## config.mk

```make
export PLATFORM = asap7
export DESIGN_NAME = polar_encoder
export DESIGN_NICKNAME = d
export VERILOG_FILES = /design/src/rtl/polar_encoder.sv
export SDC_FILE = /design/constraint.sdc
export NUM_CORES = 1
export LEC_CHECK = 0
export BUFFER_PORTS_ARGS = -buffer_cell BUFx2_ASAP7_75t_R
export CAP_MARGIN = 30
export CORE_MARGIN = 1
export CORE_UTILIZATION = 40
export CORNER = BC
export CTS_CLUSTER_DIAMETER = 20
export DETAILED_ROUTE_END_ITERATION = 16
export GPL_TIMING_DRIVEN = 0
export PLACE_DENSITY = 0.56
export SYNTH_ARGS = -nofsm -noshare
export SYNTH_HDL_FRONTEND = slang
export SYNTH_SLANG_ARGS = --single-unit
```

## constraint.sdc

```tcl
# times in ps, capacitances in fF
create_clock -name clk_i -period 2010 [get_ports clk_i]
set_input_delay 201 -clock clk_i [delete_from_list [all_inputs] [get_ports clk_i]]
set_output_delay 201 -clock clk_i [all_outputs]
set_load 5 [all_outputs]
```

## src/rtl/polar_encoder.sv

```systemverilog
// Polar encoder: maps info bits onto the non-frozen positions of u, then
// runs the x = u * F^{(x)n} butterfly network one stage per clock and
// offers the codeword on a valid/ready output.
module polar_encoder #(
    parameter int N = 32,
    localparam int LOG2N = $clog2(N),
    localparam int KW = $clog2(N + 1)
) (
    input  logic          clk_i,
    input  logic          rst_ni,
    input  logic          valid_i,
    output logic          ready_o,
    input  logic [N-1:0]  frozen_i,
    input  logic [N-1:0]  info_i,
    output logic          valid_o,
    input  logic          ready_i,
    output logic [N-1:0]  x_o,
    output logic [KW-1:0] k_o
);

    // Stage counter only needs to reach LOG2N-1; keep at least one bit for N=2.
    localparam int SW = (LOG2N > 1) ? $clog2(LOG2N) : 1;

    typedef enum logic [1:0] {
        IDLE,
        ENC,
        DONE
    } state_t;

    state_t          state;
    logic [SW-1:0]   stage;
    logic [N-1:0]    x_q;
    logic [N-1:0]    u_map;
    logic [KW-1:0]   k_map;
    logic [N-1:0]    x_next;
    logic [N-1:0]    partner;
    logic [N-1:0]    upper_mask;
    logic            last_stage;

    // Scatter info bits in order onto the non-frozen positions; the running
    // count doubles as K. Info bits beyond K are simply never selected.
    always_comb begin
        u_map = '0;
        k_map = '0;
        for (int j = 0; j < N; j++) begin
            if (!frozen_i[j]) begin
                u_map[j] = info_i[k_map[LOG2N-1:0]];
                k_map = k_map + KW'(1);
            end
        end
    end

    // One butterfly stage: every index with bit s clear absorbs its partner
    // 2^s positions above it.
    always_comb begin
        x_next     = x_q;
        partner    = '0;
        upper_mask = '0;
        for (int s = 0; s < LOG2N; s++) begin
            if (stage == SW'(s)) begin
                partner = x_q >> (1 << s);
                for (int i = 0; i < N; i++) begin
                    upper_mask[i] = ((i & (1 << s)) == 0);
                end
                x_next = x_q ^ (partner & upper_mask);
            end
        end
    end

    assign last_stage = (stage == SW'(LOG2N - 1));
    assign x_o        = x_q;

    // Control FSM with registered handshake outputs; the x register is
    // reused as the in-place butterfly working storage.
    always_ff @(posedge clk_i or negedge rst_ni) begin
        if (!rst_ni) begin
            state   <= IDLE;
            stage   <= '0;
            x_q     <= '0;
            k_o     <= '0;
            ready_o <= 1'b1;
            valid_o <= 1'b0;
        end else begin
            case (state)
                IDLE: begin
                    if (valid_i && ready_o) begin
                        x_q     <= u_map;
                        k_o     <= k_map;
                        stage   <= '0;
                        ready_o <= 1'b0;
                        state   <= ENC;
                    end
                end
                ENC: begin
                    x_q <= x_next;
                    if (last_stage) begin
                        stage   <= '0;
                        valid_o <= 1'b1;
                        state   <= DONE;
                    end else begin
                        stage <= stage + SW'(1);
                    end
                end
                DONE: begin
                    if (ready_i) begin
                        valid_o <= 1'b0;
                        ready_o <= 1'b1;
                        state   <= IDLE;
                    end
                end
                default: begin
                    state   <= IDLE;
                    stage   <= '0;
                    valid_o <= 1'b0;
                    ready_o <= 1'b1;
                end
            endcase
        end
    end

endmodule

```

==> results of run 1 <==
## routing by layer
metal / vias up / wire length [um] / GRT usage
M6: 0 / 0 / 0
M3: 1936 / 3848 / 0.2932
M7: - / 0 / 0
M5: 0 / 167 / 0.02002
M4: 156 / 1118 / 0.03927
M1: 7556 / - / -
M2: 11870 / 2940 / 0.3435
## worst register-to-register path: stages (launching register included)
cell	delay (ps)
DFFASRHQNx1	39
BUFx2	26
INVx1	29
OR3x1	22
BUFx2	25
OA211x2	27
AOI21x1	9
OR3x1	23
OA211x2	26
OA33x2	30
NAND2x1	9
OA21x2	16
## flip-flops by register name, summed over array words and instances, names as in the netlist
signal   cells
k_o          6
ready_o      1
stage        3
state        2
valid_o      1
x_o         32
## cell type report
class	count	share of cell area
Buffer	167	0.05557
Clock buffer	6	0.004730
Clock inverter	2	0.0006223
Inverter	165	0.03080
Multi-Input combinational cell	1680	0.7804
Sequential cell	45	0.07281
Tap cell	172	0.02141
Tie cell	45	0.008401
Timing Repair Buffer	81	0.02520
## synthesized netlist by cell type (3+ instances only)
library cell	number
AOI21x1	22
AO31x2	4
OA33x2	3
OA222x2	4
OA31x2	4
AND2x2	142
AOI22x1	3
MAJx2	11
OA211x2	266
OAI22x1	7
XNOR2x2	127
XNOR2x1	20
XOR2x2	27
AO221x1	52
AND4x1	13
BUFx4f	5
AO22x1	8
OR4x1	25
NAND2x1	299
INVx1	165
AOI211x1	28
OA22x2	5
AND3x1	55
OR3x1	125
AO21x1	156
BUFx2	151
OR2x2	42
NOR2x1	60
DFFASRHQNx1	45
BUFx3	3
AO32x1	25
NOR3x1	5
BUFx6f	8
NAND3x1	7
AND5x1	5
AOI221x1	3
OAI21x1	26
OA21x2	86
## metrics by stage
step	hold slack (ps)	util	std cells	setup slack (ps)	cell area, um2
after floorplan	42.68	-	2102	1136	222.1
after global placement	47.61	0.4282	2355	1032	233.0
after detailed placement	47.41	0.4282	2355	1031	233.0
after CTS	47.76	0.4305	2363	1069	234.3
after global routing	49.39	0.4305	2363	1036	234.3
final	48.17	0.4305	2363	1060	234.3
## kinds of logic (layout without fill, tap and decap cells)
family / after synthesis / after routing / synth area share
AND/OR/NAND/NOR: 783 / 783 / 0.3189
AO/OA/AOI/OAI: 709 / 709 / 0.3743
buffers and inverters: 332 / 421 / 0.09191
XOR/XNOR: 175 / 175 / 0.1289
flip-flops: 45 / 45 / 0.07747
adder cells (fa/ha/maj): 13 / 13 / 0.008409
other: 1 / 45 / 0.0001986
## how the worst max path moves through the flow
stage	startpoint	slack (ps)	endpoint	cells after the start
after detailed placement	frozen_i[1]	1031	x_o[27]$_DFFE_PN0P_	28
after global routing	frozen_i[1]	1036	x_o[27]$_DFFE_PN0P_	28
final	frozen_i[1]	1060	x_o[27]$_DFFE_PN0P_	28
after global placement	frozen_i[1]	1032	x_o[27]$_DFFE_PN0P_	28
after floorplan	frozen_i[2]	1136	x_o[27]$_DFFE_PN0P_	27
after CTS	frozen_i[1]	1069	x_o[27]$_DFFE_PN0P_	28
==> impl_metrics.json, run 1 <==
{
  "synth_flop_cell": "DFFASRHQNx1",
  "drive_gt1_frac": 0.4505,
  "cp_common_cell": "XNOR2x2",
  "clock-root-buffer": "BUFx8",
  "hold_viol": 0,
  "path_delay_family": "XOR/XNOR gates",
  "fin_crit_ps": 949.7,
  "cts_resized": 0,
  "clk_path_buf_depth": 2,
  "drc": 0,
  "timing.rr.start": "stage[1]$_DFFE_PN0P_",
  "worstHoldStart": "k_o[5]$_DFFE_PN0P_",
  "drtIter0Drc": 681,
  "cts_sinks": 45,
  "fp.dieW_um": 25.46,
  "holdPathStages": 2,
  "regToRegSetupSlack_ps": 1717,
  "synth_area_um2": 220.2,
  "finalCritPeriodShare": 0.4725,
  "portBuffers": 81,
  "cts_tree": "built",
  "crit_type": "input port to flip-flop",
  "rr_endpoint": "x_o[8]$_DFFE_PN0P_",
  "final_cell_mix": "NAND2x1, OA211x2, BUFx2",
  "cp.arrival_ps": 973,
  "hold_buffers": 0,
  "first_pass_iters": 6,
  "setup_tns_ps": 0,
  "multi_input_area_um2": 182.8,
  "nNetsFinal": 2260,
  "yosysWarnings": 1,
  "yosysTopAreaCell": "OA211x2",
  "r2r_cells": 11,
  "min_to": "k_o[5]$_DFFE_PN0P_",
  "hpwl_um": 6039,
  "gr-usage-all-layers": 0.1440,
  "max_freq_ghz": 1.053,
  "final_common_cell": "NAND2x1",
  "slowest_delay_ps": 71,
  "wl_um": 8074,
  "num_vias": 21510,
  "numCtsBuffers": 5,
  "grt_overflow": 0,
  "yosysTopAreaCellShare": 0.1409,
  "area_growth_pct": 6.403,
  "dieArea_um2": 648.3,
  "finClkSkew_ps": 1.656,
  "cp_max_fo": 10,
  "wl_per_cell_um": 3.417,
  "n_antenna_cell": 0,
  "yosysUniqueCellTypes": 49,
  "boundaryPins": 108,
  "core_area_um2": 544.2,
  "cap_violations": 0,
  "synthCells": 2058,
  "cts_setup_buffers": 0,
  "nFillCells": 3046,
  "place.gp.congestion": 0.6187,
  "grt_max_degree": 46,
  "synthTopCellsByArea": "OA211x2, NAND2x1, XNOR2x2, DFFASRHQNx1, AO21x1",
  "clock_latency_ps": 38,
  "hold_class": "flip-flop to flip-flop",
  "crit_required_ps": 2034,
  "initial_core_util": 0.4046,
  "max_slew_margin": 0.4897,
  "avgSynthCellArea_um2": 0.1070,
  "drt-vias-per-instance": 9.105,
  "synth_seq_area_share": 0.07747,
  "async_reset_ff_frac": 1.000,
  "synth-seq-cells": 45,
  "drv_slew": 0,
  "path_clk_slew_ps": 14,
  "critical_path.slowest_cell": "FAx1",
  "htree_levels": 2,
  "grt_pass1_wl_um": 11320,
  "finalSetupViolations": 0,
  "worst_slew_pin_slew_ps": 163.3,
  "ant_nets": 0,
  "grt_setup_unrepaired": "false",
  "cp_num_buf_inv": 6,
  "status": "finished clean",
  "crit_path_start_kind": "input port",
  "seqCellArea_um2": 17.06,
  "worstSetupEndpointType": "flip-flop",
  "grt_pass1_vias": 18110,
  "rows": 86,
  "die_h_um": 25.46
}
Power of run 1 is left out: the tool's default activity adds up to more than one toggle a clock period on the data nets, which glitch-free logic cannot reach.
==> inputs of run 2 (changes only) <==
- PLACE_DENSITY: 0.56 -> 0.58
- clock period: 2010 -> 784 ps (I/O delays scaled with it)
==> impl_metrics.json, run 2 (synthesized netlist as in run 1, its figures left out) <==
{
  "status": "finished clean",
  "path_clk_slew_ps": 13,
  "portBuffers": 81,
  "wl_m4_um": 1205,
  "worstSetupEndpointType": "flip-flop",
  "crit_type": "input port to flip-flop",
  "first_pass_iters": 4,
  "htree_levels": 2,
  "finalSetupViolations": 0,
  "path_delay_family": "simple AND/OR/NAND/NOR gates",
  "place.gp.congestion": 0.6272,
  "nNetsFinal": 2269,
  "largest_reg_flops": 32,
  "cts_sinks": 45,
  "num_vias": 21840,
  "fin_crit_ps": 773.2,
  "rr_endpoint": "x_o[8]$_DFFE_PN0P_",
  "drive_gt1_frac": 0.4550,
  "die_h_um": 25.46,
  "cp_num_buf_inv": 6,
  "area_growth_pct": 6.867,
  "placed_cells": 2355,
  "max_slew_margin": 0.4485,
  "setup_tns_ps": 0,
  "wl_m2_um": 2820,
  "grt_pass1_wl_um": 11260,
  "fp.dieW_um": 25.46,
  "hold_viol": 0,
  "topRoutingLayerUsed": "M5",
  "finalCritPeriodShare": 0.9862,
  "max_freq_ghz": 1.293,
  "clock-root-buffer": "BUFx8",
  "cp_common_cell": "BUFx2",
  "fin_cells": 2372,
  "cap_violations": 0,
  "grt_overflow": 0,
  "hpwl_um": 5970,
  "numCtsBuffers": 5,
  "final_cell_mix": "NAND2x1, OA211x2, BUFx2",
  "drtIter0Drc": 591,
  "initial_core_util": 0.4046,
  "cp.arrival_ps": 797,
  "slowest_delay_ps": 41,
  "dieArea_um2": 648.3,
  "dr_wl_m3_um": 3735,
  "drt-vias-per-instance": 9.209,
  "core_area_um2": 544.2,
  "holdPathStages": 2,
  "cp_max_fo": 10,
  "cts_tree": "built",
  "crit_required_ps": 807,
  "final_common_cell": "NAND2x1",
  "ant_nets": 0,
  "min_to": "k_o[5]$_DFFE_PN0P_",
  "clock_latency_ps": 39,
  "grt_setup_unrepaired": "false",
  "wl_um": 7997,
  "finClkSkew_ps": 2.385,
  "boundaryPins": 108,
  "gr-usage-all-layers": 0.1425,
  "hold_class": "flip-flop to flip-flop",
  "worst_slew_pin_slew_ps": 176.5,
  "grt_pass1_vias": 17870,
  "place_area_um2": 233.0,
  "grt_max_degree": 46,
  "timing.rr.start": "stage[1]$_DFFE_PN0P_",
  "drv_slew": 0,
  "n_antenna_cell": 0,
  "critical_path.slowest_cell": "OR5x1",
  "regToRegSetupSlack_ps": 494,
  "worstHoldStart": "k_o[5]$_DFFE_PN0P_",
  "wl_per_cell_um": 3.371,
  "rows": 86,
  "crit_path_start_kind": "input port",
  "clk_path_buf_depth": 2,
  "r2r_cells": 11,
  "fin_area_um2": 235.3,
  "drc": 0
}
-- run 2: cell types whose count changed in the layout (fill, tap and decap cells not counted) --
cell | before | now
OR3x2 | 1 | 3
OR3x1 | 125 | 123
BUFx8 | 5 | 6
BUFx12 | 1 | 0
NOR3x2 | 0 | 1
NOR3x1 | 5 | 4
NOR2x2 | 0 | 2
BUFx3 | 3 | 13
INVx3 | 2 | 1
NOR2x1 | 60 | 58
-- run 2: metal layers --
layer	GRT usage	vias to the layer above
M1	-	7573
M7	0	-
M2	0.3376	11910
M6	0	0
M3	0.2871	2145
M5	0.02495	0
M4	0.04053	216
-- run 2: final cells by class --
type / count / area, um2
Buffer: 167 / 13.03
Multi-Input combinational cell: 1680 / 183.1
Sequential cell: 45 / 17.06
Fill cell: 2985 / 308.9
Clock buffer: 7 / 1.123
Clock inverter: 1 / 0.07290
Tie cell: 45 / 1.968
Timing Repair Buffer: 90 / 6.692
Tap cell: 172 / 5.016
Inverter: 165 / 7.217
-- run 2: tightest hold or removal path: stages (launching register included) --
cell	delay [ps]
DFFASRHQNx1	38
INVx1	7
AO21x1	15
-- run 2: how the worst max path moves through the flow --
stage,startpoint,end,slack (ps),cells past startpoint
after floorplan,frozen_i[2],x_o[27]$_DFFE_PN0P_,32,27
after global placement,frozen_i[1],x_o[27]$_DFFE_PN0P_,-69,28
after detailed placement,frozen_i[1],x_o[27]$_DFFE_PN0P_,-69,28
after CTS,frozen_i[1],x_o[27]$_DFFE_PN0P_,1,29
after global routing,frozen_i[1],x_o[27]$_DFFE_PN0P_,0.3,29
final,frozen_i[1],x_o[27]$_DFFE_PN0P_,11,29
-- run 2: repair_timing --
action / in CTS / in global routing
setup endpoints to repair: 8 / 6
hold buffers: 0 / 0
pin swaps: 1 / 1
setup buffers: 3 / 6
resized for setup: 2 / 4
-- run 2: per-stage QoR --
stage / worst slack [ps] / utilization / hold slack (ps)
final: 10.82 / 0.4324 / 47.80
after global placement: -68.93 / 0.4282 / 47.00
after global routing: 0.2595 / 0.4324 / 48.74
after detailed placement: -69.24 / 0.4282 / 47.08
after CTS: 1.270 / 0.4310 / 47.44
after floorplan: 32.50 / - / 42.68
Power of run 2 is left out for the same reason.
==> inputs of run 3 (changes only) <==
- CORE_UTILIZATION: 40 -> 57
- PLACE_DENSITY: 0.58 -> 0.78
==> impl_metrics.json, run 3 (synthesized netlist as in run 1, its figures left out) <==
{
  "cp_common_cell": "XNOR2x2",
  "clock-root-buffer": "BUFx4",
  "nFillCells": 2187,
  "rows": 72,
  "worst_slew_pin_slew_ps": 155.0,
  "clk_path_buf_depth": 2,
  "first_pass_iters": 4,
  "drc": 0,
  "max_slew_margin": 0.5157,
  "hold_viol": 0,
  "drtIter0Drc": 720,
  "cts_tree": "built",
  "max_freq_ghz": 1.295,
  "setup_tns_ps": 0,
  "grt_pass1_wl_um": 10420,
  "final_common_cell": "NAND2x1",
  "hold_buffers": 0,
  "hold_class": "flip-flop to flip-flop",
  "ant_nets": 0,
  "fin_util": 0.6148,
  "drt-vias-per-instance": 9.279,
  "dieArea_um2": 468.9,
  "wl_um": 7240,
  "placed_cells": 2327,
  "crit_type": "input port to flip-flop",
  "hpwl_um": 5443,
  "crit_path_start_kind": "input port",
  "path_clk_slew_ps": 21,
  "nNetsFinal": 2269,
  "initial_core_util": 0.5778,
  "place.gp.congestion": 0.6825,
  "grt_pass1_vias": 18200,
  "multi_input_area_um2": 183.2,
  "gr-usage-all-layers": 0.1798,
  "fin_crit_ps": 772.0,
  "portBuffers": 81,
  "final_cell_mix": "NAND2x1, OA211x2, BUFx2",
  "area_growth_pct": 6.403,
  "status": "finished clean",
  "cp.arrival_ps": 803,
  "setup_slack_ps": 11.95,
  "grt_overflow": 0,
  "grt_max_degree": 46,
  "crit_required_ps": 815,
  "die_h_um": 21.65,
  "htree_levels": 2,
  "finClkSkew_ps": 2.769,
  "drv_slew": 0,
  "largest_reg_flops": 32,
  "critical_path.slowest_cell": "OR5x1",
  "boundaryPins": 108,
  "slowest_delay_ps": 42,
  "pre_cts_slack_ps": -67.32,
  "fin_cells": 2344,
  "grt_setup_unrepaired": "false",
  "cts_sinks": 45,
  "seqCellArea_um2": 17.06,
  "finalCritPeriodShare": 0.9848,
  "cp_max_fo": 10,
  "num_vias": 21750,
  "finalSetupViolations": 0,
  "worstSetupEndpointType": "flip-flop",
  "cap_violations": 0,
  "core_area_um2": 381.1,
  "fp.dieW_um": 21.65,
  "clock_latency_ps": 45,
  "drive_gt1_frac": 0.4550,
  "numCtsBuffers": 5,
  "wl_per_cell_um": 3.089,
  "n_antenna_cell": 0
}
run 3: cell count changes in the layout (fill, tap and decap cells not counted), sizes merged:
cell  delta
INV      +1
BUF      -1
run 3: layout make-up:
type | count | area share
multi-input combinational | 1680 | 0.7818
sequential | 45 | 0.07281
buffer | 167 | 0.05563
inverter | 165 | 0.03080
timing repair buffer | 90 | 0.02856
tap | 144 | 0.01792
tie | 45 | 0.008401
clock buffer | 6 | 0.003174
clock inverter | 2 | 0.0008712
run 3: routing by layer:
layer	wire (um)	vias up	GRT usage	share of wire
M6	10	0	0	0.0014
M5	254	12	0.03575	0.035
M7	0	-	0	0
M2	2058	11400	0.4046	0.28
M3	3392	2488	0.3628	0.47
M4	1524	281	0.07026	0.21
M1	-	7568	-	-
run 3: timing repair:
item,in CTS,in global routing
gates resized for setup,1,5
setup endpoints to repair,5,5
pin swaps,2,2
setup buffers,4,5
run 3: final timing paths:
check	to	cells past startpoint	start	slack, ps
min	valid_o$_DFFE_PN0P_	2	valid_o$_DFFE_PN0P_	49
max reg2reg	x_o[8]$_DFFE_PN0P_	11	stage[1]$_DFFE_PN0P_	492
min in group asynchronous	state[1]$_DFFE_PN0P_	1	rst_ni	63
max	x_o[27]$_DFFE_PN0P_	29	frozen_i[1]	12
min reg2reg	valid_o$_DFFE_PN0P_	2	valid_o$_DFFE_PN0P_	49
max in group asynchronous	ready_o$_DFFE_PN1P_	1	rst_ni	673
run 3: per-stage QoR:
step / hold WS (ps) / area [um2]
after detailed placement: 48.34 / 232.2
after global placement: 46.63 / 232.2
after floorplan: 42.68 / 222.1
after CTS: 48.45 / 233.6
after global routing: 51.03 / 234.3
final: 49.44 / 234.3
run 3: worst max-delay path: cells and delay by family:
kind	cells	cell delay, ps
AOI/OAI and AO/OA	8	160
and+or+nand+nor	6	162
xor gates and xnor gates	6	188
buffers and inverters	7	124
adders and majority gates	2	75
Power of run 3 is left out for the same reason.
